`src/rtl/vx_tcu_fedp_arb_if.sv`:
```
// ---------------------------------------------------------------------------
// vx_tcu_fedp_arb_if
// Groups every handshake and data bus of the FEDP arbiter in one bundle.
//   request side  : req_valid/req_ready plus per-requester formats, lane mask,
//                   A/B operands, accumulator and tag
//   FEDP side     : fedp_enable, granted mask/formats/operands/accumulator,
//                   fedp_d_val result returning from the FEDP unit
//   response side : rsp_valid (one-hot), rsp_ready, rsp_d_val, rsp_tag
// modport slave  : the arbiter
// modport master : the environment (requesters, FEDP unit, response sinks)
// ---------------------------------------------------------------------------
interface vx_tcu_fedp_arb_if #(
    parameter int NUM_REQS       = 4,
    parameter int N              = 2,
    parameter int TAG_W          = 4,
    parameter int TCU_MAX_INPUTS = 8
);
    logic [NUM_REQS-1:0]                     req_valid;
    logic [NUM_REQS-1:0]                     req_ready;
    logic [NUM_REQS-1:0][3:0]                req_fmt_s;
    logic [NUM_REQS-1:0][3:0]                req_fmt_d;
    logic [NUM_REQS-1:0][TCU_MAX_INPUTS-1:0] req_vld_mask;
    logic [NUM_REQS-1:0][N-1:0][31:0]        req_a_row;
    logic [NUM_REQS-1:0][N-1:0][31:0]        req_b_col;
    logic [NUM_REQS-1:0][31:0]               req_c_val;
    logic [NUM_REQS-1:0][TAG_W-1:0]          req_tag;

    logic                                    fedp_enable;
    logic [TCU_MAX_INPUTS-1:0]               fedp_vld_mask;
    logic [3:0]                              fedp_fmt_s;
    logic [3:0]                              fedp_fmt_d;
    logic [N-1:0][31:0]                      fedp_a_row;
    logic [N-1:0][31:0]                      fedp_b_col;
    logic [31:0]                             fedp_c_val;
    logic [31:0]                             fedp_d_val;

    logic [NUM_REQS-1:0]                     rsp_valid;
    logic [NUM_REQS-1:0]                     rsp_ready;
    logic [31:0]                             rsp_d_val;
    logic [TAG_W-1:0]                        rsp_tag;

    modport slave (
        input  req_valid, req_fmt_s, req_fmt_d, req_vld_mask, req_a_row, req_b_col,
               req_c_val, req_tag, fedp_d_val, rsp_ready,
        output req_ready, fedp_enable, fedp_vld_mask, fedp_fmt_s, fedp_fmt_d,
               fedp_a_row, fedp_b_col, fedp_c_val, rsp_valid, rsp_d_val, rsp_tag
    );

    modport master (
        output req_valid, req_fmt_s, req_fmt_d, req_vld_mask, req_a_row, req_b_col,
               req_c_val, req_tag, fedp_d_val, rsp_ready,
        input  req_ready, fedp_enable, fedp_vld_mask, fedp_fmt_s, fedp_fmt_d,
               fedp_a_row, fedp_b_col, fedp_c_val, rsp_valid, rsp_d_val, rsp_tag
    );
endinterface

```
`src/rtl/vx_tcu_fedp_arb.sv`:
```
// ---------------------------------------------------------------------------
// vx_tcu_fedp_arb
// Shares one fixed-latency FEDP unit among NUM_REQS requesters.
//   - round-robin grant, at most one issue per cycle, only while credits remain
//   - shadow pipeline of {valid, id, tag} shifted in lock-step with the FEDP
//   - results captured into an in-order response queue (OUT_DEPTH entries)
//   - credits = OUT_DEPTH - (in flight + queued), so capture never overflows
// Ports
//   clk   : clock
//   reset : synchronous, active-low reset
//   bus   : vx_tcu_fedp_arb_if.slave (request, FEDP and response buses)
// Build option
//   TCU_FEDP_ARB_QOS_EN : requester 0 gets strict priority; the others share
//                         round-robin and only their grants move the pointer.
// ---------------------------------------------------------------------------
module vx_tcu_fedp_arb #(
    parameter int NUM_REQS       = 4,
    parameter int N              = 2,
    parameter int LATENCY        = 4,
    parameter int TAG_W          = 4,
    parameter int OUT_DEPTH      = 8,
    parameter int TCU_MAX_INPUTS = 8
) (
    input  logic                 clk,
    input  logic                 reset,
    vx_tcu_fedp_arb_if.slave     bus
);

    localparam int ID_W  = (NUM_REQS > 1) ? $clog2(NUM_REQS) : 1;
    localparam int CNT_W = $clog2(OUT_DEPTH + 1);
    localparam int PTR_W = (OUT_DEPTH > 1) ? $clog2(OUT_DEPTH) : 1;

`ifdef TCU_FEDP_ARB_QOS_EN
    localparam bit QOS_EN = 1'b1;
`else
    localparam bit QOS_EN = 1'b0;
`endif

    typedef struct packed {
        logic            valid;
        logic [ID_W-1:0] id;
        logic [TAG_W-1:0] tag;
    } shadow_t;

    typedef struct packed {
        logic [ID_W-1:0]  id;
        logic [TAG_W-1:0] tag;
        logic [31:0]      data;
    } entry_t;

    shadow_t          shadow_q [LATENCY];
    shadow_t          shadow_d [LATENCY];
    entry_t           queue_q  [OUT_DEPTH];
    entry_t           queue_d  [OUT_DEPTH];
    logic [PTR_W-1:0] wr_ptr_q, wr_ptr_d;
    logic [PTR_W-1:0] rd_ptr_q, rd_ptr_d;
    logic [CNT_W-1:0] count_q, count_d;
    logic [CNT_W-1:0] credits_q, credits_d;
    logic [ID_W-1:0]  rr_ptr_q, rr_ptr_d;

    logic [ID_W-1:0]  grant_id_s;
    logic             issue_s;
    logic             in_flight_s;
    logic             capture_s;
    logic             pop_s;
    entry_t           head_s;

    // (base + off) mod NUM_REQS for off in [0, NUM_REQS]
    function automatic logic [ID_W-1:0] wrap_add(input logic [ID_W-1:0] base, input int off);
        int sum;
        sum = int'(base) + off;
        if (sum >= NUM_REQS) begin
            sum = sum - NUM_REQS;
        end else begin
            sum = sum;
        end
        return ID_W'(sum);
    endfunction

    // Grant selection: first valid requester at or after the RR pointer, issue needs a credit
    always_comb begin
        grant_id_s = '0;
        issue_s    = 1'b0;
        if (reset && (credits_q != '0)) begin
`ifdef TCU_FEDP_ARB_QOS_EN
            if (bus.req_valid[0]) begin
                issue_s    = 1'b1;
                grant_id_s = '0;
            end else begin
                for (int k = 0; k < NUM_REQS; k++) begin
                    if (!issue_s && (wrap_add(rr_ptr_q, k) != '0) &&
                        bus.req_valid[wrap_add(rr_ptr_q, k)]) begin
                        issue_s    = 1'b1;
                        grant_id_s = wrap_add(rr_ptr_q, k);
                    end else begin
                        grant_id_s = grant_id_s;
                    end
                end
            end
`else
            for (int k = 0; k < NUM_REQS; k++) begin
                if (!issue_s && bus.req_valid[wrap_add(rr_ptr_q, k)]) begin
                    issue_s    = 1'b1;
                    grant_id_s = wrap_add(rr_ptr_q, k);
                end else begin
                    grant_id_s = grant_id_s;
                end
            end
`endif
        end else begin
            issue_s = 1'b0;
        end
    end

    // RR pointer advance; under QOS a requester-0 grant leaves it alone
    always_comb begin
        rr_ptr_d = rr_ptr_q;
        if (issue_s && (!QOS_EN || (grant_id_s != '0))) begin
            rr_ptr_d = wrap_add(grant_id_s, 1);
        end else begin
            rr_ptr_d = rr_ptr_q;
        end
    end

    // Ready one-hot on the winner and FEDP input mux; everything zero when nothing issues
    always_comb begin
        bus.req_ready     = '0;
        bus.fedp_vld_mask = '0;
        bus.fedp_fmt_s    = 4'd0;
        bus.fedp_fmt_d    = 4'd0;
        bus.fedp_a_row    = '0;
        bus.fedp_b_col    = '0;
        bus.fedp_c_val    = 32'd0;
        if (issue_s) begin
            bus.req_ready[grant_id_s] = 1'b1;
            bus.fedp_vld_mask         = bus.req_vld_mask[grant_id_s];
            bus.fedp_fmt_s            = bus.req_fmt_s[grant_id_s];
            bus.fedp_fmt_d            = bus.req_fmt_d[grant_id_s];
            bus.fedp_a_row            = bus.req_a_row[grant_id_s];
            bus.fedp_b_col            = bus.req_b_col[grant_id_s];
            bus.fedp_c_val            = bus.req_c_val[grant_id_s];
        end else begin
            bus.req_ready = '0;
        end
    end

    // FEDP runs whenever something issues or is still in flight, so it never stalls
    always_comb begin
        in_flight_s = 1'b0;
        for (int i = 0; i < LATENCY; i++) begin
            in_flight_s = in_flight_s | shadow_q[i].valid;
        end
        bus.fedp_enable = issue_s | (reset & in_flight_s);
    end

    // Shadow pipeline next state, shifting in step with the FEDP
    always_comb begin
        for (int i = 0; i < LATENCY; i++) begin
            shadow_d[i] = shadow_q[i];
        end
        if (bus.fedp_enable) begin
            shadow_d[0].valid = issue_s;
            shadow_d[0].id    = grant_id_s;
            shadow_d[0].tag   = issue_s ? bus.req_tag[grant_id_s] : '0;
            for (int i = 1; i < LATENCY; i++) begin
                shadow_d[i] = shadow_q[i-1];
            end
        end else begin
            shadow_d[0] = shadow_q[0];
        end
    end

    // Response queue: capture at the shadow tail, pop only on the head owner's ready
    always_comb begin
        for (int i = 0; i < OUT_DEPTH; i++) begin
            queue_d[i] = queue_q[i];
        end
        wr_ptr_d  = wr_ptr_q;
        rd_ptr_d  = rd_ptr_q;
        count_d   = count_q;
        head_s    = queue_q[rd_ptr_q];
        capture_s = reset & shadow_q[LATENCY-1].valid;
        pop_s     = reset & (count_q != '0) & bus.rsp_ready[head_s.id];
        if (capture_s) begin
            queue_d[wr_ptr_q].id   = shadow_q[LATENCY-1].id;
            queue_d[wr_ptr_q].tag  = shadow_q[LATENCY-1].tag;
            queue_d[wr_ptr_q].data = bus.fedp_d_val;
            wr_ptr_d = (wr_ptr_q == PTR_W'(OUT_DEPTH - 1)) ? '0 : wr_ptr_q + PTR_W'(1);
        end else begin
            wr_ptr_d = wr_ptr_q;
        end
        if (pop_s) begin
            rd_ptr_d = (rd_ptr_q == PTR_W'(OUT_DEPTH - 1)) ? '0 : rd_ptr_q + PTR_W'(1);
        end else begin
            rd_ptr_d = rd_ptr_q;
        end
        case ({capture_s, pop_s})
            2'b10:   count_d = count_q + CNT_W'(1);
            2'b01:   count_d = count_q - CNT_W'(1);
            default: count_d = count_q;
        endcase
    end

    // Credit count: issue takes one now, a pop returns one from the next cycle on
    always_comb begin
        case ({issue_s, pop_s})
            2'b10:   credits_d = credits_q - CNT_W'(1);
            2'b01:   credits_d = credits_q + CNT_W'(1);
            default: credits_d = credits_q;
        endcase
    end

    // Head presentation toward the owning requester
    always_comb begin
        bus.rsp_valid = '0;
        bus.rsp_d_val = 32'd0;
        bus.rsp_tag   = '0;
        if (reset && (count_q != '0)) begin
            bus.rsp_valid[head_s.id] = 1'b1;
            bus.rsp_d_val            = head_s.data;
            bus.rsp_tag              = head_s.tag;
        end else begin
            bus.rsp_valid = '0;
        end
    end

    // Control state registers with synchronous active-low reset
    always_ff @(posedge clk) begin
        if (!reset) begin
            for (int i = 0; i < LATENCY; i++) begin
                shadow_q[i] <= '0;
            end
            wr_ptr_q  <= '0;
            rd_ptr_q  <= '0;
            count_q   <= '0;
            credits_q <= CNT_W'(OUT_DEPTH);
            rr_ptr_q  <= '0;
        end else begin
            for (int i = 0; i < LATENCY; i++) begin
                shadow_q[i] <= shadow_d[i];
            end
            wr_ptr_q  <= wr_ptr_d;
            rd_ptr_q  <= rd_ptr_d;
            count_q   <= count_d;
            credits_q <= credits_d;
            rr_ptr_q  <= rr_ptr_d;
        end
    end

    // Queue payload storage; validity is tracked by the pointers, so no reset
    always_ff @(posedge clk) begin
        for (int i = 0; i < OUT_DEPTH; i++) begin
            queue_q[i] <= queue_d[i];
        end
    end

endmodule

```
`src/flat_wrapper.sv`:
```
// flat-port wrapper written by rule: the top's interface ports become plain ports
module vx_tcu_fedp_arb_flat 
#(
    parameter int NUM_REQS       = 4,
    parameter int N              = 2,
    parameter int LATENCY        = 4,
    parameter int TAG_W          = 4,
    parameter int OUT_DEPTH      = 8,
    parameter int TCU_MAX_INPUTS = 8
)
  (clk, reset, bus_req_valid, bus_req_fmt_s, bus_req_fmt_d, bus_req_vld_mask, bus_req_a_row, bus_req_b_col, bus_req_c_val, bus_req_tag, bus_fedp_d_val, bus_rsp_ready, bus_req_ready, bus_fedp_enable, bus_fedp_vld_mask, bus_fedp_fmt_s, bus_fedp_fmt_d, bus_fedp_a_row, bus_fedp_b_col, bus_fedp_c_val, bus_rsp_valid, bus_rsp_d_val, bus_rsp_tag);
  vx_tcu_fedp_arb_if #(.NUM_REQS(NUM_REQS), .N(N), .TAG_W(TAG_W), .TCU_MAX_INPUTS(TCU_MAX_INPUTS)) bus_i ();
  input  logic clk;
  input  logic reset;
  input wire logic [$bits(bus_i.req_valid)-1:0] bus_req_valid;
  input wire logic [$bits(bus_i.req_fmt_s)-1:0] bus_req_fmt_s;
  input wire logic [$bits(bus_i.req_fmt_d)-1:0] bus_req_fmt_d;
  input wire logic [$bits(bus_i.req_vld_mask)-1:0] bus_req_vld_mask;
  input wire logic [$bits(bus_i.req_a_row)-1:0] bus_req_a_row;
  input wire logic [$bits(bus_i.req_b_col)-1:0] bus_req_b_col;
  input wire logic [$bits(bus_i.req_c_val)-1:0] bus_req_c_val;
  input wire logic [$bits(bus_i.req_tag)-1:0] bus_req_tag;
  input wire logic [$bits(bus_i.fedp_d_val)-1:0] bus_fedp_d_val;
  input wire logic [$bits(bus_i.rsp_ready)-1:0] bus_rsp_ready;
  output wire logic [$bits(bus_i.req_ready)-1:0] bus_req_ready;
  output wire logic [$bits(bus_i.fedp_enable)-1:0] bus_fedp_enable;
  output wire logic [$bits(bus_i.fedp_vld_mask)-1:0] bus_fedp_vld_mask;
  output wire logic [$bits(bus_i.fedp_fmt_s)-1:0] bus_fedp_fmt_s;
  output wire logic [$bits(bus_i.fedp_fmt_d)-1:0] bus_fedp_fmt_d;
  output wire logic [$bits(bus_i.fedp_a_row)-1:0] bus_fedp_a_row;
  output wire logic [$bits(bus_i.fedp_b_col)-1:0] bus_fedp_b_col;
  output wire logic [$bits(bus_i.fedp_c_val)-1:0] bus_fedp_c_val;
  output wire logic [$bits(bus_i.rsp_valid)-1:0] bus_rsp_valid;
  output wire logic [$bits(bus_i.rsp_d_val)-1:0] bus_rsp_d_val;
  output wire logic [$bits(bus_i.rsp_tag)-1:0] bus_rsp_tag;
  assign bus_i.req_valid = bus_req_valid;
  assign bus_i.req_fmt_s = bus_req_fmt_s;
  assign bus_i.req_fmt_d = bus_req_fmt_d;
  assign bus_i.req_vld_mask = bus_req_vld_mask;
  assign bus_i.req_a_row = bus_req_a_row;
  assign bus_i.req_b_col = bus_req_b_col;
  assign bus_i.req_c_val = bus_req_c_val;
  assign bus_i.req_tag = bus_req_tag;
  assign bus_i.fedp_d_val = bus_fedp_d_val;
  assign bus_i.rsp_ready = bus_rsp_ready;
  assign bus_req_ready = bus_i.req_ready;
  assign bus_fedp_enable = bus_i.fedp_enable;
  assign bus_fedp_vld_mask = bus_i.fedp_vld_mask;
  assign bus_fedp_fmt_s = bus_i.fedp_fmt_s;
  assign bus_fedp_fmt_d = bus_i.fedp_fmt_d;
  assign bus_fedp_a_row = bus_i.fedp_a_row;
  assign bus_fedp_b_col = bus_i.fedp_b_col;
  assign bus_fedp_c_val = bus_i.fedp_c_val;
  assign bus_rsp_valid = bus_i.rsp_valid;
  assign bus_rsp_d_val = bus_i.rsp_d_val;
  assign bus_rsp_tag = bus_i.rsp_tag;
  vx_tcu_fedp_arb #(.NUM_REQS(NUM_REQS), .N(N), .LATENCY(LATENCY), .TAG_W(TAG_W), .OUT_DEPTH(OUT_DEPTH), .TCU_MAX_INPUTS(TCU_MAX_INPUTS)) u_core (.clk(clk), .reset(reset), .bus(bus_i));
endmodule
```
`config.mk`:
```
export PLATFORM = asap7
export DESIGN_NAME = vx_tcu_fedp_arb_flat
export DESIGN_NICKNAME = d
export VERILOG_FILES = /design/src/rtl/vx_tcu_fedp_arb_if.sv /design/src/rtl/vx_tcu_fedp_arb.sv /design/src/flat_wrapper.sv
export SDC_FILE = /design/constraint.sdc
export NUM_CORES = 1
export LEC_CHECK = 0
export BUFFER_PORTS_ARGS = -buffer_cell BUFx2_ASAP7_75t_R
export CAP_MARGIN = 20
export CORE_AREA = 1 1 33.1 33.3
export CORNER = BC
export CTS_BUF_LIST = BUFx8_ASAP7_75t_R
export DETAILED_ROUTE_END_ITERATION = 12
export DIE_AREA = 0 0 34.1 34.3
export PLACE_DENSITY = 0.56
export SYNTH_ARGS = -nofsm -noshare
export SYNTH_HDL_FRONTEND = slang
export SYNTH_SLANG_ARGS = --single-unit
```
`constraint.sdc`:
```
# times in ps, capacitances in fF
create_clock -name clk -period 950 [get_ports clk]
set_input_delay 190 -clock clk [delete_from_list [all_inputs] [get_ports clk]]
set_output_delay 190 -clock clk [all_outputs]
set_load 1 [all_outputs]
```
# Yosys cells after proc, flatten, opt, wreduce, memory -nomap -nowiden
# Memories as Yosys holds them, arrays and structs flattened. A register that Yosys moved wholly into a read port is not among the register bits.
# Index checks and enable logic that the tools add are counted.
# totals
mem_bits_rw	332
latchBits	0
register_bits	16
inputBits	762
wordCells	156
out_inout_bits	221
memories	2
rom_bits	0
# memory_table
name	depth	width	read_ports	rd_ports_with_merged_regs	write_ports	line_no	text
u_core.queue_q	8	38	9	1	8	vx_tcu_fedp_arb.sv:53	entry_t queue_q [OUT_DEPTH];
u_core.shadow_q	4	7	4	0	4	vx_tcu_fedp_arb.sv:51	shadow_t shadow_q [LATENCY];
# op_classes
bitwise	13
muxes	85
n_shift	0
n_addsub	15
eq_ne	6
magnitude_cmp	15
reduce_logical	15
multipliers	0
n_div	0
# op_table
operator	n
bitwise mux 304 bit	3
demux 38 bit (select 3 bit)	3
two-way mux 304 bit	1
binary-select mux 64 bit (select 2 bit)	2
two-way mux 64 bit	4
two-way mux 32 bit	4
binary-select mux 32 bit (select 2 bit)	1
two-way mux 38 bit	1
two-way mux 36 bit	1
two-way mux 4 bit	9
two-way mux 7 bit	5
two-way mux 2 bit	14
binary-select mux 4 bit (select 2 bit)	3
two-way mux 21 bit	1
< comparator 2 x 3 -> 1 bit (second input constant)	6
two-way mux 1 bit	17
binary-select mux 8 bit (select 2 bit)	1
two-way mux 8 bit	2
one-hot mux 4 bit (2 select lines)	2
greater-or-equal comparator 3 bit (second input constant)	4
two-way mux 3 bit	4
binary-select mux 1 bit (select 2 bit)	5
subtractor 2 x 1 -> 2 bit (second input constant)	5
adder 4 x 1 -> 4 bit (second input constant)	2
19 further kinds	49

# Longest topological paths before layout
# Gate-level depths: netlist of run 1.
# logic_depth
word_depth	24
mapped_depth	14
mapped_depth_nobuf	12

# Least setup slack after synthesis of run 1
# OpenSTA, ideal clock, no wires.
# synth_path
path_kind	input-to-output
start	in reset
end	out bus_fedp_b_col[10]
required_ps	760.0
cell_stages	10
t_arrival_ps	379.9
setup_slack_ps	380.1
path_buffers	3
cell_sequence	BUFx6f -> INVx4 -> AOI21x1 -> INVx2 -> OR3x1 -> AND3x2 -> BUFx3 -> BUFx2 -> AO222x2 -> AND2x2
# synth_via
elab_chain_len	5
elab_cells_between_ends	6
classes_between	5 x mux; 1 x reduce/logical
# synth_rtl
item	line_no	text
start: declaration	flat_wrapper.sv:14	input logic reset;
logical AND 1 bit (*)	vx_tcu_fedp_arb.sv:84	if (reset && (credits_q != '0)) begin
two-way mux 2 bit	vx_tcu_fedp_arb.sv:84	
binary-select mux 64 bit (select 2 bit)	vx_tcu_fedp_arb.sv:140	bus.fedp_b_col = bus.req_b_col[grant_id_s];
two-way mux 64 bit (not written as such)	vx_tcu_fedp_arb.sv:140	
two-way mux 64 bit (*)	vx_tcu_fedp_arb.sv:134	if (issue_s) begin
end: declaration	flat_wrapper.sv:31	output wire logic [$bits(bus_i.fedp_b_col)-1:0] bus_fedp_b_col;
# Every way passes the cells marked *; elsewhere a longest branch is shown, timed or not. The select of a mux whose other input is x is not followed.

# Worst setup path in the final report of run 1
# layout_path
start	in reset
end	out bus_fedp_b_col[25]
# The elaborated chain is that of the path after synthesis.

==> results of run 1 <==
-- cell type report --
cell class | instances | area [sq um] | share of cell area (%)
Clock inverter | 21 | 1.050 | 0.2640
Tap cell | 298 | 8.690 | 2.186
Inverter | 212 | 9.404 | 2.365
Sequential cell | 351 | 102.4 | 25.75
Clock buffer | 50 | 8.748 | 2.200
Timing Repair Buffer | 1024 | 75.90 | 19.09
Multi-Input combinational cell | 1914 | 191.4 | 48.14
-- cells by family after synthesis --
group	Yosys count	synth area share, %
compound gates	884	30.92
fa+ha+maj	2	0.1267
xor+xnor	3	0.1493
buf+inv	472	8.969
flops	351	31.77
simple gates	1025	28.07
-- state kept, by name (all words and copies together) (netlist names), named ones only --
name              flops
u_core.wr_ptr_q       3
u_core.rr_ptr_q       2
u_core.credits_q      4
u_core.shadow_q      28
u_core.count_q        4
u_core.rd_ptr_q       3
u_core.queue_q      304
-- final timing paths --
path	endpoint	slack (ps)	depth (start not counted)
setup / recovery	bus_fedp_b_col[25]	171	10
hold / removal	u_core.shadow_q[0][13]$_SDFFE_PN0P_	35	1
setup reg to reg	u_core.count_q[2]$_SDFFE_PN0P_	446	14
hold reg to reg	u_core.shadow_q[0][13]$_SDFFE_PN0P_	35	1
-- synthesized netlist by cell type (all sizes together), types with 50 or more instances --
cell type | instances | area share, %
OR3 | 87 | 2.4
NOR2 | 204 | 5.5
AND3 | 50 | 1.4
NAND2 | 224 | 6.1
AO21 | 454 | 12
AO222 | 180 | 9.8
BUF | 260 | 6.1
AND2 | 437 | 12
INV | 212 | 2.9
DFFHQN | 351 | 32
OA211 | 173 | 6.3
OA21 | 59 | 1.9
-- metal layers --
layer  wire [microns]  vias to the layer above  track usage (%)  share of wire (%)
M2               5298                    16010            30.87                 39
M7                  0                        -                0                  0
M1                  -                    11150                -                  -
M4               2193                      665            8.890                 16
M5               1013                       12            5.636                7.4
M3               5078                     2557            20.94                 37
M6                 26                        4          0.02642               0.19
-- power by group --
part           total (uW)  leakage (uW)  internal (uW)  switching (uW)
clock network         446       0.00810            243             204
logic                1360         0.203            743             618
registers             818        0.0506            730            87.9
total                2630         0.261           1720             910
-- stage by stage --
step | std cells | utilization (%) | hold WS (ps)
floorplan | 2737 | - | 35.47
global placement | 3797 | 37.64 | 36.59
detailed placement | 3798 | 37.66 | 36.42
CTS | 3869 | 38.61 | 36.30
global route | 3870 | 38.64 | 36.55
finish | 3870 | 38.64 | 35.03
-- critical path: stages --
cell	delay, ps
BUFx2_ASAP7_75t_R	16
INVx4_ASAP7_75t_R	11
AOI21x1_ASAP7_75t_R	29
INVx2_ASAP7_75t_R	15
OR3x4_ASAP7_75t_R	57
BUFx6f_ASAP7_75t_R	37
AO21x1_ASAP7_75t_R	48
AO222x2_ASAP7_75t_R	30
AND2x2_ASAP7_75t_R	15
BUFx2_ASAP7_75t_R	14
==> results.txt, run 1 <==
----------------------------------------------------
[Run status]
  Status ... finished clean

[Clock tree]
  Clock latency at the later pin of the worst-skew pair ... 65 ps
  Clock-pin transition on the worst setup and hold timing paths ... around 12 ps
  TritonCTS clock tree ... built
  Cts hold-fix bufs ... 0
  Number of clock sinks ... between 300 and 400
  Clock Tree Buf Depth ... 3
  Root buffer cell ... BUFx8_ASAP7_75t_R
  Number of buffers created by CTS ... 40
  Post-CTS sizing ... 0
  Setup repair bufs after CTS ... 0
  Level count of the clock H-tree ... 2

[Timing]
  Slew @ Worst Pin ... about 290 ps
  RSZ-0062 raised after global routing ... false
  Top achievable clock speed ... around 1.3 GHz
  Setup Viol. Count Final ... 0
  Setup total negative slack ... 0 ps
  Final setup slack of the worst path ... approximately 170 ps
  Time the final worst path needs with I/O delays and setup ... 779.0 ps
  Worst slew margin relative to its limit ... roughly 9.3%
  Share of the clock period used by the worst path after layout ... between 80% and 90%
  Slew Limit Fails ... 0
  Final Hold Vio Count ... 0
  Clock Skew ... around 5.3 ps

[Global route]
  Vias in the first global route ... around 26000
  Global-route usage over all layers ... 13.24%
  Global route total overflow ... 0
  Wire length of the first global-routing pass ... 18.37 mm
  Pin count of the biggest net entering global routing ... 100

[Logic synthesis]
  Yosys reg bits ... 351
  Mean Syn Cell Area ... 0.1177 sq um
  Async S/R FF share, synth ... 0%
  Syn Inst Count ... 2737
  Area of the mapped netlist ... roughly 320 sq um
  Sequential cell area fraction in the yosys report ... approximately a third
  Post-synth top flop ... DFFHQNx1_ASAP7_75t_R
  Post-Syn Nets ... 3501
  Count of unique library cells instantiated by Yosys ... 34
  Number of warning messages in the yosys log ... 1

[Routing]
  Post-detailed-route DRC marker count ... 0
  Iteration-0 DRC count of the detailed router ... roughly 680
  Wirelength, routed ... 13.61 mm
  Post-DR wirelength/cell ... between 3 and 4 microns
  Detailed-routing iteration count for the pre-antenna-repair pass ... 4
  Remaining antenna violation count after routing ... 0
  Detailed-route vias per instance ... between 7 and 8
  Total vias in the final route ... 30410

[Setup path]
  Category of the worst setup path capture point ... output port
  Data required time at the worst endpoint ... between 700 and 800 ps
  Largest fanout on the critical path ... 75
  Critical path start-end classification ... primary input to output port
  Start point of the critical path ... reset
  Startpoint types ... primary input
  Critical Path AT ... between 500 and 600 ps

[Finish]
  Highest-count cells in the layout ignoring fill and taps ... BUFx2_ASAP7_75t_R, AO21x1_ASAP7_75t_R, AND2x2_ASAP7_75t_R
  Fraction of final layout cells with drive strength greater than 1 ... 54.76%
  Nets@finish ... 4307
  Layout overhead on the synthesized area ... 23.40%
  Area of all placed cells without fillers ... 397.6 sq um
  Count of inserted antenna diode cells ... 0
  Fill cell total of the finished layout ... between 5000 and 6000
  Commonest non-fill, non-tap cell in the layout ... BUFx2_ASAP7_75t_R

[Placement]
  Port Buffer Count ... about 1000
  HPWL after detailed placement ... approximately 10 mm
  Post-place setup slack ... between 200 and 250 ps
  Placement-stage cell area ... roughly 390 sq um
  Placer's final routability congestion estimate ... 0.6543

[Flow run]
  Total of max-cap violations ... 0

[Floorplanning]
  Placement Rows ... around 120
  Die Span Y ... ~34 microns
  Core Area ... between 1000 and 1500 sq um
  Top-Level Pins ... around 980
  Die X-Extent ... ~34 microns
  Initial cell density of the core ... between 30% and 40%
  Area of the die ... between 1000 and 1500 sq um

[Power and ir drop]
  Total power per unit cell area ... 6605 nW/um^2
  Static leakage ... about 0.26 uW
  Overall power ... approximately 2600 uW
  Maximum vdd ir drop ... between 2 and 3 mV

[Hold path]
  Type of the most critical hold path ... flip-flop to flip-flop
  Hold Crit Start ... u_core.shadow_q[0][6]$_SDFFE_PN0P_

----------------------------------------------------
Power figures use the tool's default switching activity.
==> inputs of run 2 (changes only) <==
--- a/config.mk
+++ b/config.mk
@@ -12,7 +12,7 @@
 export CTS_BUF_LIST = BUFx8_ASAP7_75t_R
 export DETAILED_ROUTE_END_ITERATION = 12
 export DIE_AREA = 0 0 34.1 34.3
-export PLACE_DENSITY = 0.56
+export PLACE_DENSITY = 0.58
 export SYNTH_ARGS = -nofsm -noshare
 export SYNTH_HDL_FRONTEND = slang
 export SYNTH_SLANG_ARGS = --single-unit
==> constraint.sdc (replaced) <==
# times in ps, capacitances in fF
create_clock -name clk -period 703 [get_ports clk]
set_input_delay 140.6 -clock clk [delete_from_list [all_inputs] [get_ports clk]]
set_output_delay 140.6 -clock clk [all_outputs]
set_load 1 [all_outputs]
==> run 2 against run 1 <==
  * Final cell count barely moved
  * Largest power group unchanged
  * Routed wire length fell by 2.7%
  * Critical path type unchanged
  * First-iteration DRC count increased by 5.6%
  * Sequential cell count did not move
  * Utilization about the same
==> results.txt, run 2 (synthesis gave the netlist of run 1 again) <==
----------------------------------------------------
[Run status]
  Status ... finished clean

[Clock tree]
  Post-CTS sizing ... 0
  TritonCTS clock tree ... built
  Root buffer cell ... BUFx8_ASAP7_75t_R
  Clock Tree Buf Depth ... 3
  Setup repair bufs after CTS ... 0
  Clock latency at the later pin of the worst-skew pair ... around 64 ps
  Cts hold-fix bufs ... 0
  Level count of the clock H-tree ... 2
  Clock-pin transition on the worst setup and hold timing paths ... between 10 and 15 ps
  Number of buffers created by CTS ... between 40 and 50
  Number of clock sinks ... between 300 and 400

[Setup path]
  Data required time at the worst endpoint ... roughly 560 ps
  Largest fanout on the critical path ... 68
  Start point of the critical path ... reset
  Category of the worst setup path capture point ... output port
  Critical path start-end classification ... primary input to output port
  Critical Path AT ... between 500 and 600 ps
  Startpoint types ... primary input

[Finish]
  Highest-count cells in the layout ignoring fill and taps ... BUFx2_ASAP7_75t_R, AO21x1_ASAP7_75t_R, AND2x2_ASAP7_75t_R
  Total area of multi-input combinational cells ... between 150 and 200 sq um
  Area of all placed cells without fillers ... around 400 sq um
  Nets@finish ... 4310
  Fill cell total of the finished layout ... 5448
  Count of inserted antenna diode cells ... 0
  Commonest non-fill, non-tap cell in the layout ... BUFx2_ASAP7_75t_R
  Fraction of final layout cells with drive strength greater than 1 ... 54.78%
  Layout overhead on the synthesized area ... 23.49%
  Largest registers ranked by flip-flop count ... u_core.queue_q x304, u_core.shadow_q x28
  Register cell area after layout ... 102.4 sq um
  Max reg flops ... about 300
  Register name with the most flops ... u_core.queue_q

[Routing]
  Detailed-route vias per instance ... around 7.8
  Total vias in the final route ... ~30000
  M2 WL ... a little over 5 mm
  Post-detailed-route DRC marker count ... 0
  Iteration-0 DRC count of the detailed router ... roughly 720
  Wirelength, routed ... roughly 13 mm
  Remaining antenna violation count after routing ... 0
  Routed wire length on M4 ... between 2 and 2.5 mm
  Post-DR wirelength/cell ... between 3 and 4 microns
  M3 wire length ... about 5 mm
  Detailed-routing iteration count for the pre-antenna-repair pass ... 5

[Timing]
  Top achievable clock speed ... about 1.5 GHz
  Worst slew margin relative to its limit ... between 10% and 20%
  Share of the clock period used by the worst path after layout ... between 90% and 100%
  RSZ-0062 raised after global routing ... false
  Setup Viol. Count Final ... 0
  Slew @ Worst Pin ... about 290 ps
  Clock Skew ... 3.977 ps
  Final Hold Vio Count ... 0
  Slew Limit Fails ... 0
  Time the final worst path needs with I/O delays and setup ... approximately 660 ps
  Setup total negative slack ... 0 ps

[Floorplanning]
  Area of the die ... roughly 1200 sq um
  Initial cell density of the core ... between 30% and 40%
  Die X-Extent ... roughly 34 microns
  Die Span Y ... between 30 and 40 microns
  Core Area ... just over 1000 sq um
  Top-Level Pins ... about 980
  Placement Rows ... around 120

[Power and ir drop]
  Maximum vdd ir drop ... approximately 3.6 mV
  Total power per unit cell area ... 8823 nW/um^2
  Static leakage ... between 0.2 and 0.3 uW

[Hold path]
  Hold Crit Start ... u_core.shadow_q[0][6]$_SDFFE_PN0P_
  Type of the most critical hold path ... flip-flop to flip-flop

[Global route]
  Pin count of the biggest net entering global routing ... between 80 and 90
  Vias in the first global route ... 26430
  Global route total overflow ... 0
  Global-route usage over all layers ... about 13%
  Wire length of the first global-routing pass ... 17.96 mm

[Placement]
  Placer's final routability congestion estimate ... about 0.66
  Port Buffer Count ... 982
  HPWL after detailed placement ... 9.947 mm
  Placement-stage cell area ... slightly below 400 sq um

[Flow run]
  Total of max-cap violations ... 0

----------------------------------------------------
[run 2: cell types whose count changed in the layout (fill, tap and decap cells not counted)]
cell,change
INVx4_ASAP7_75t_R,-1
INVx5_ASAP7_75t_R,+1
BUFx12f_ASAP7_75t_R,+1
BUFx8_ASAP7_75t_R,-2
BUFx12_ASAP7_75t_R,+1
BUFx3_ASAP7_75t_R,-8
BUFx16f_ASAP7_75t_R,-1
BUFx6f_ASAP7_75t_R,+9
INVx1_ASAP7_75t_R,-2
INVx3_ASAP7_75t_R,-1
[run 2: final timing paths]
| path | to | depth (start not counted) | slack [ps] |
|---|---|---|---|
| max reg2reg | u_core.count_q[2]$_SDFFE_PN0P_ | 12 | 260 |
| max | bus_fedp_b_col[3] | 10 | 45 |
| min | u_core.shadow_q[0][13]$_SDFFE_PN0P_ | 1 | 37 |
| min reg2reg | u_core.shadow_q[0][13]$_SDFFE_PN0P_ | 1 | 37 |
[run 2: where the power goes]
part,internal (uW),switching (uW),total (uW),leakage (uW)
Clock,314,273,587,0.00773
Combinational,992,834,1830,0.204
Sequential,987,109,1100,0.0506
Total,2290,1220,3510,0.262
[run 2: through the flow]
stage | util, % | power, uW | setup WS, ps | hold slack (ps) | cells
2_1_floorplan | - | 2498 | 231.9 | 35.47 | 2737
3_3_place_gp | 37.70 | 2929 | 74.67 | 36.54 | 3798
3_5_place_dp | 37.72 | 2931 | 79.01 | 36.69 | 3799
4_1_cts | 38.62 | 3510 | 77.14 | 37.08 | 3865
5_1_grt | 38.67 | 3622 | 37.86 | 38.32 | 3867
6_report | 38.67 | 3510 | 44.99 | 36.80 | 3867
[run 2: final cells by class]
cell class | instances | area share [%]
multi-input combinational | 1914 | 48.11
sequential | 351 | 25.73
timing repair buffer | 1026 | 19.28
inverter | 212 | 2.364
tap | 298 | 2.184
clock buffer | 48 | 2.111
clock inverter | 18 | 0.2272
[run 2: worst max-delay path, stage by stage]
cell	delay (ps)
BUFx2_ASAP7_75t_R	15
INVx4_ASAP7_75t_R	11
AOI21x1_ASAP7_75t_R	29
INVx2_ASAP7_75t_R	15
OR3x4_ASAP7_75t_R	53
AND3x4_ASAP7_75t_R	56
BUFx6f_ASAP7_75t_R	40
AO222x2_ASAP7_75t_R	45
AND2x2_ASAP7_75t_R	15
BUFx2_ASAP7_75t_R	15
[run 2: per-layer routing]
layer	vias to the layer above	GRT usage, %
M4	685	9.665
M1	11150	-
M7	-	0
M5	18	5.397
M3	2492	20.03
M6	8	0.08456
M2	15930	29.42
==> inputs of run 3 (changes only) <==
--- a/config.mk
+++ b/config.mk
@@ -13,6 +13,7 @@
 export DETAILED_ROUTE_END_ITERATION = 12
 export DIE_AREA = 0 0 34.1 34.3
 export PLACE_DENSITY = 0.58
+export RECOVER_POWER = 50
 export SYNTH_ARGS = -nofsm -noshare
 export SYNTH_HDL_FRONTEND = slang
 export SYNTH_SLANG_ARGS = --single-unit
==> run 3 against run 2 <==
  * The flow now finishes with violations (max-capacitance violations, max-slew violations)
  * Critical path depth stayed put
  * Critical endpoint unchanged
  * Critical path type unchanged
  * Clock power hardly changed
  * Clock-buffer cell count stayed put
  * Sequential share of layout area hardly changed
  * Largest power group unchanged
  * Worst setup slack worse by 9.1 ps
==> results.txt, run 3 (synthesis gave the netlist of run 1 again) <==
----------------------------------------------------
[Run status]
  Status ... finished, violations left
  Failing checks ... max-capacitance violations, max-slew violations

[Timing]
  Final Hold Vio Count ... 0
  Setup Viol. Count Final ... 0
  Worst slew margin relative to its limit ... -39.92%
  Top achievable clock speed ... 1.499 GHz
  Setup total negative slack ... 0 ps
  Share of the clock period used by the worst path after layout ... 94.90%
  Clock Skew ... just under 4 ps
  Slew @ Worst Pin ... 447.7 ps
  Time the final worst path needs with I/O delays and setup ... approximately 670 ps
  Slew Limit Fails ... roughly 230
  RSZ-0062 raised after global routing ... false

[Finish]
  Nets@finish ... ~4300
  Max reg flops ... between 300 and 400
  Commonest non-fill, non-tap cell in the layout ... BUFx2_ASAP7_75t_R
  Highest-count cells in the layout ignoring fill and taps ... BUFx2_ASAP7_75t_R, AO21x1_ASAP7_75t_R, AND2x2_ASAP7_75t_R
  Final core utilization ... about two fifths
  Largest registers ranked by flip-flop count ... u_core.queue_q x304, u_core.shadow_q x28
  Fraction of final layout cells with drive strength greater than 1 ... 54.55%
  Count of inserted antenna diode cells ... 0
  Register name with the most flops ... u_core.queue_q
  Fill cell total of the finished layout ... 5459
  Layout overhead on the synthesized area ... 23.35%
  Final cell count without fillers ... just under 4000

[Placement]
  Placed cell count ... 3799
  Port Buffer Count ... just under 1000
  Placer's final routability congestion estimate ... between 0.6 and 0.7
  HPWL after detailed placement ... around 10 mm

[Power and ir drop]
  Combinational fraction of design power ... between 50% and 60%
  Relative contribution of sequential cells to total power ... approximately 31%
  Total power per unit cell area ... a little under 9000 nW/um^2
  Clk network pwr share ... ~17%
  Power dissipated by switching net loads ... around 1200 uW
  Switching share of power ... around a third
  P_int ... roughly 2300 uW
  Static leakage ... roughly 0.26 uW
  Maximum vdd ir drop ... between 3 and 4 mV

[Setup path]
  Category of the worst setup path capture point ... output port
  Critical Path AT ... 527 ps
  Critical path cell sequence ... BUFx2 -> INVx4 -> AOI21x1 -> INVx2 -> OR3x4 -> AND3x4 -> BUFx6f -> AO222x2 -> AND2x2 -> BUFx2
  Peak per-stage delay on the critical path ... between 50 and 60 ps
  Cell repeated most along the worst path ... BUFx2_ASAP7_75t_R
  Crit-path slowest cell ... OR3x4_ASAP7_75t_R
  Critical path start-end classification ... primary input to output port
  Startpoint types ... primary input
  Largest fanout on the critical path ... 68
  Data required time at the worst endpoint ... 562 ps

[Clock tree]
  Clock Tree Buf Depth ... 3
  Level count of the clock H-tree ... 2
  Number of buffers created by CTS ... 41
  Post-CTS sizing ... 0
  Setup repair bufs after CTS ... 0
  Cts hold-fix bufs ... 0
  Clock-pin transition on the worst setup and hold timing paths ... about 12 ps
  TritonCTS clock tree ... built
  Number of clock sinks ... about 350
  Root buffer cell ... BUFx8_ASAP7_75t_R
  Clock latency at the later pin of the worst-skew pair ... between 60 and 70 ps

[Floorplanning]
  Top-Level Pins ... 983
  Initial cell density of the core ... a little under a third
  Placement Rows ... 119
  Area of the die ... 1170 sq um
  Die Span Y ... roughly 34 microns
  Core Area ... between 1000 and 1500 sq um
  Die X-Extent ... around 34 microns

[Routing]
  Total vias in the final route ... about 30000
  Wirelength, routed ... 13.27 mm
  Remaining antenna violation count after routing ... 0
  Detailed-routing iteration count for the pre-antenna-repair pass ... 4
  Post-DR wirelength/cell ... 3.431 microns
  Iteration-0 DRC count of the detailed router ... between 600 and 700
  Post-detailed-route DRC marker count ... 0
  Detailed-route vias per instance ... 7.879

[Global route]
  Global-route usage over all layers ... between 10% and 20%
  Global route total overflow ... 0
  Vias in the first global route ... approximately 26000
  Wire length of the first global-routing pass ... between 15 and 20 mm
  Pin count of the biggest net entering global routing ... about 80

[Hold path]
  Type of the most critical hold path ... flip-flop to flip-flop

[Flow run]
  Total of max-cap violations ... 4

----------------------------------------------------
run 3: cell count changes in the layout (fill, tap and decap cells not counted), moves of 2 or more:
| cell | previous run | this run |
|---|---|---|
| AND4x2_ASAP7_75t_R | 3 | 0 |
| BUFx3_ASAP7_75t_R | 27 | 21 |
| BUFx2_ASAP7_75t_R | 982 | 989 |
| AND3x2_ASAP7_75t_R | 2 | 0 |
| AND4x1_ASAP7_75t_R | 5 | 8 |
| INVx1_ASAP7_75t_R | 220 | 222 |
| AND3x1_ASAP7_75t_R | 47 | 49 |
run 3: layout make-up:
class	count	area, sq um	share of cell area, %
Tap cell	298	8.690	2.187
Timing Repair Buffer	1026	76.53	19.26
Sequential cell	351	102.4	25.76
Inverter	212	9.360	2.355
Clock buffer	48	8.398	2.113
Multi-Input combinational cell	1914	191.1	48.10
Clock inverter	18	0.9040	0.2275
run 3: per-stage QoR:
step | hold slack (ps) | total power (uW) | instance area [sq um] | setup WS (ps)
CTS | 37.08 | 3510 | 397.4 | 77.14
global placement | 36.54 | 2929 | 387.9 | 74.67
global route | 38.32 | 3624 | 397.4 | 38.20
finish | 36.81 | 3512 | 397.4 | 35.86
floorplan | 35.47 | 2498 | 322.2 | 231.9
detailed placement | 36.69 | 2931 | 388.1 | 79.01
run 3: critical path, delay by kind of cell:
family	cells	cell delay, ps
and+or+nand+nor	3	122
buffers and inverters	5	99
AOI/OAI and AO/OA	2	75
run 3: metal layers:
layer	track usage (%)	routed length (microns)
M2	29.42	5025
M3	20.03	4915
M4	9.665	2339
M5	5.397	965
M6	0.08456	20
M7	0	0
run 3: power by group through the flow:
stage | logic (uW) | clock network (uW) | registers (uW)
final | 1830 | 587 | 1100
after global routing | 1900 | 616 | 1100
after global placement | 1810 | 0 | 1120
after CTS | 1820 | 594 | 1100
after detailed placement | 1810 | 0 | 1120
after floorplan | 1410 | 0 | 1090
run 3: final timing paths:
kind                                                          from                                   to  slack, ps  depth (start not counted)
worst min register to register  u_core.shadow_q[0][6]$_SDFFE_PN0P_  u_core.shadow_q[0][13]$_SDFFE_PN0P_         37                          1
worst max register to register                           flip-flop       u_core.count_q[2]$_SDFFE_PN0P_        261                         12
worst min-delay path            u_core.shadow_q[0][6]$_SDFFE_PN0P_  u_core.shadow_q[0][13]$_SDFFE_PN0P_         37                          1
worst max-delay path                                         reset                    bus_fedp_b_col[3]         36                         10
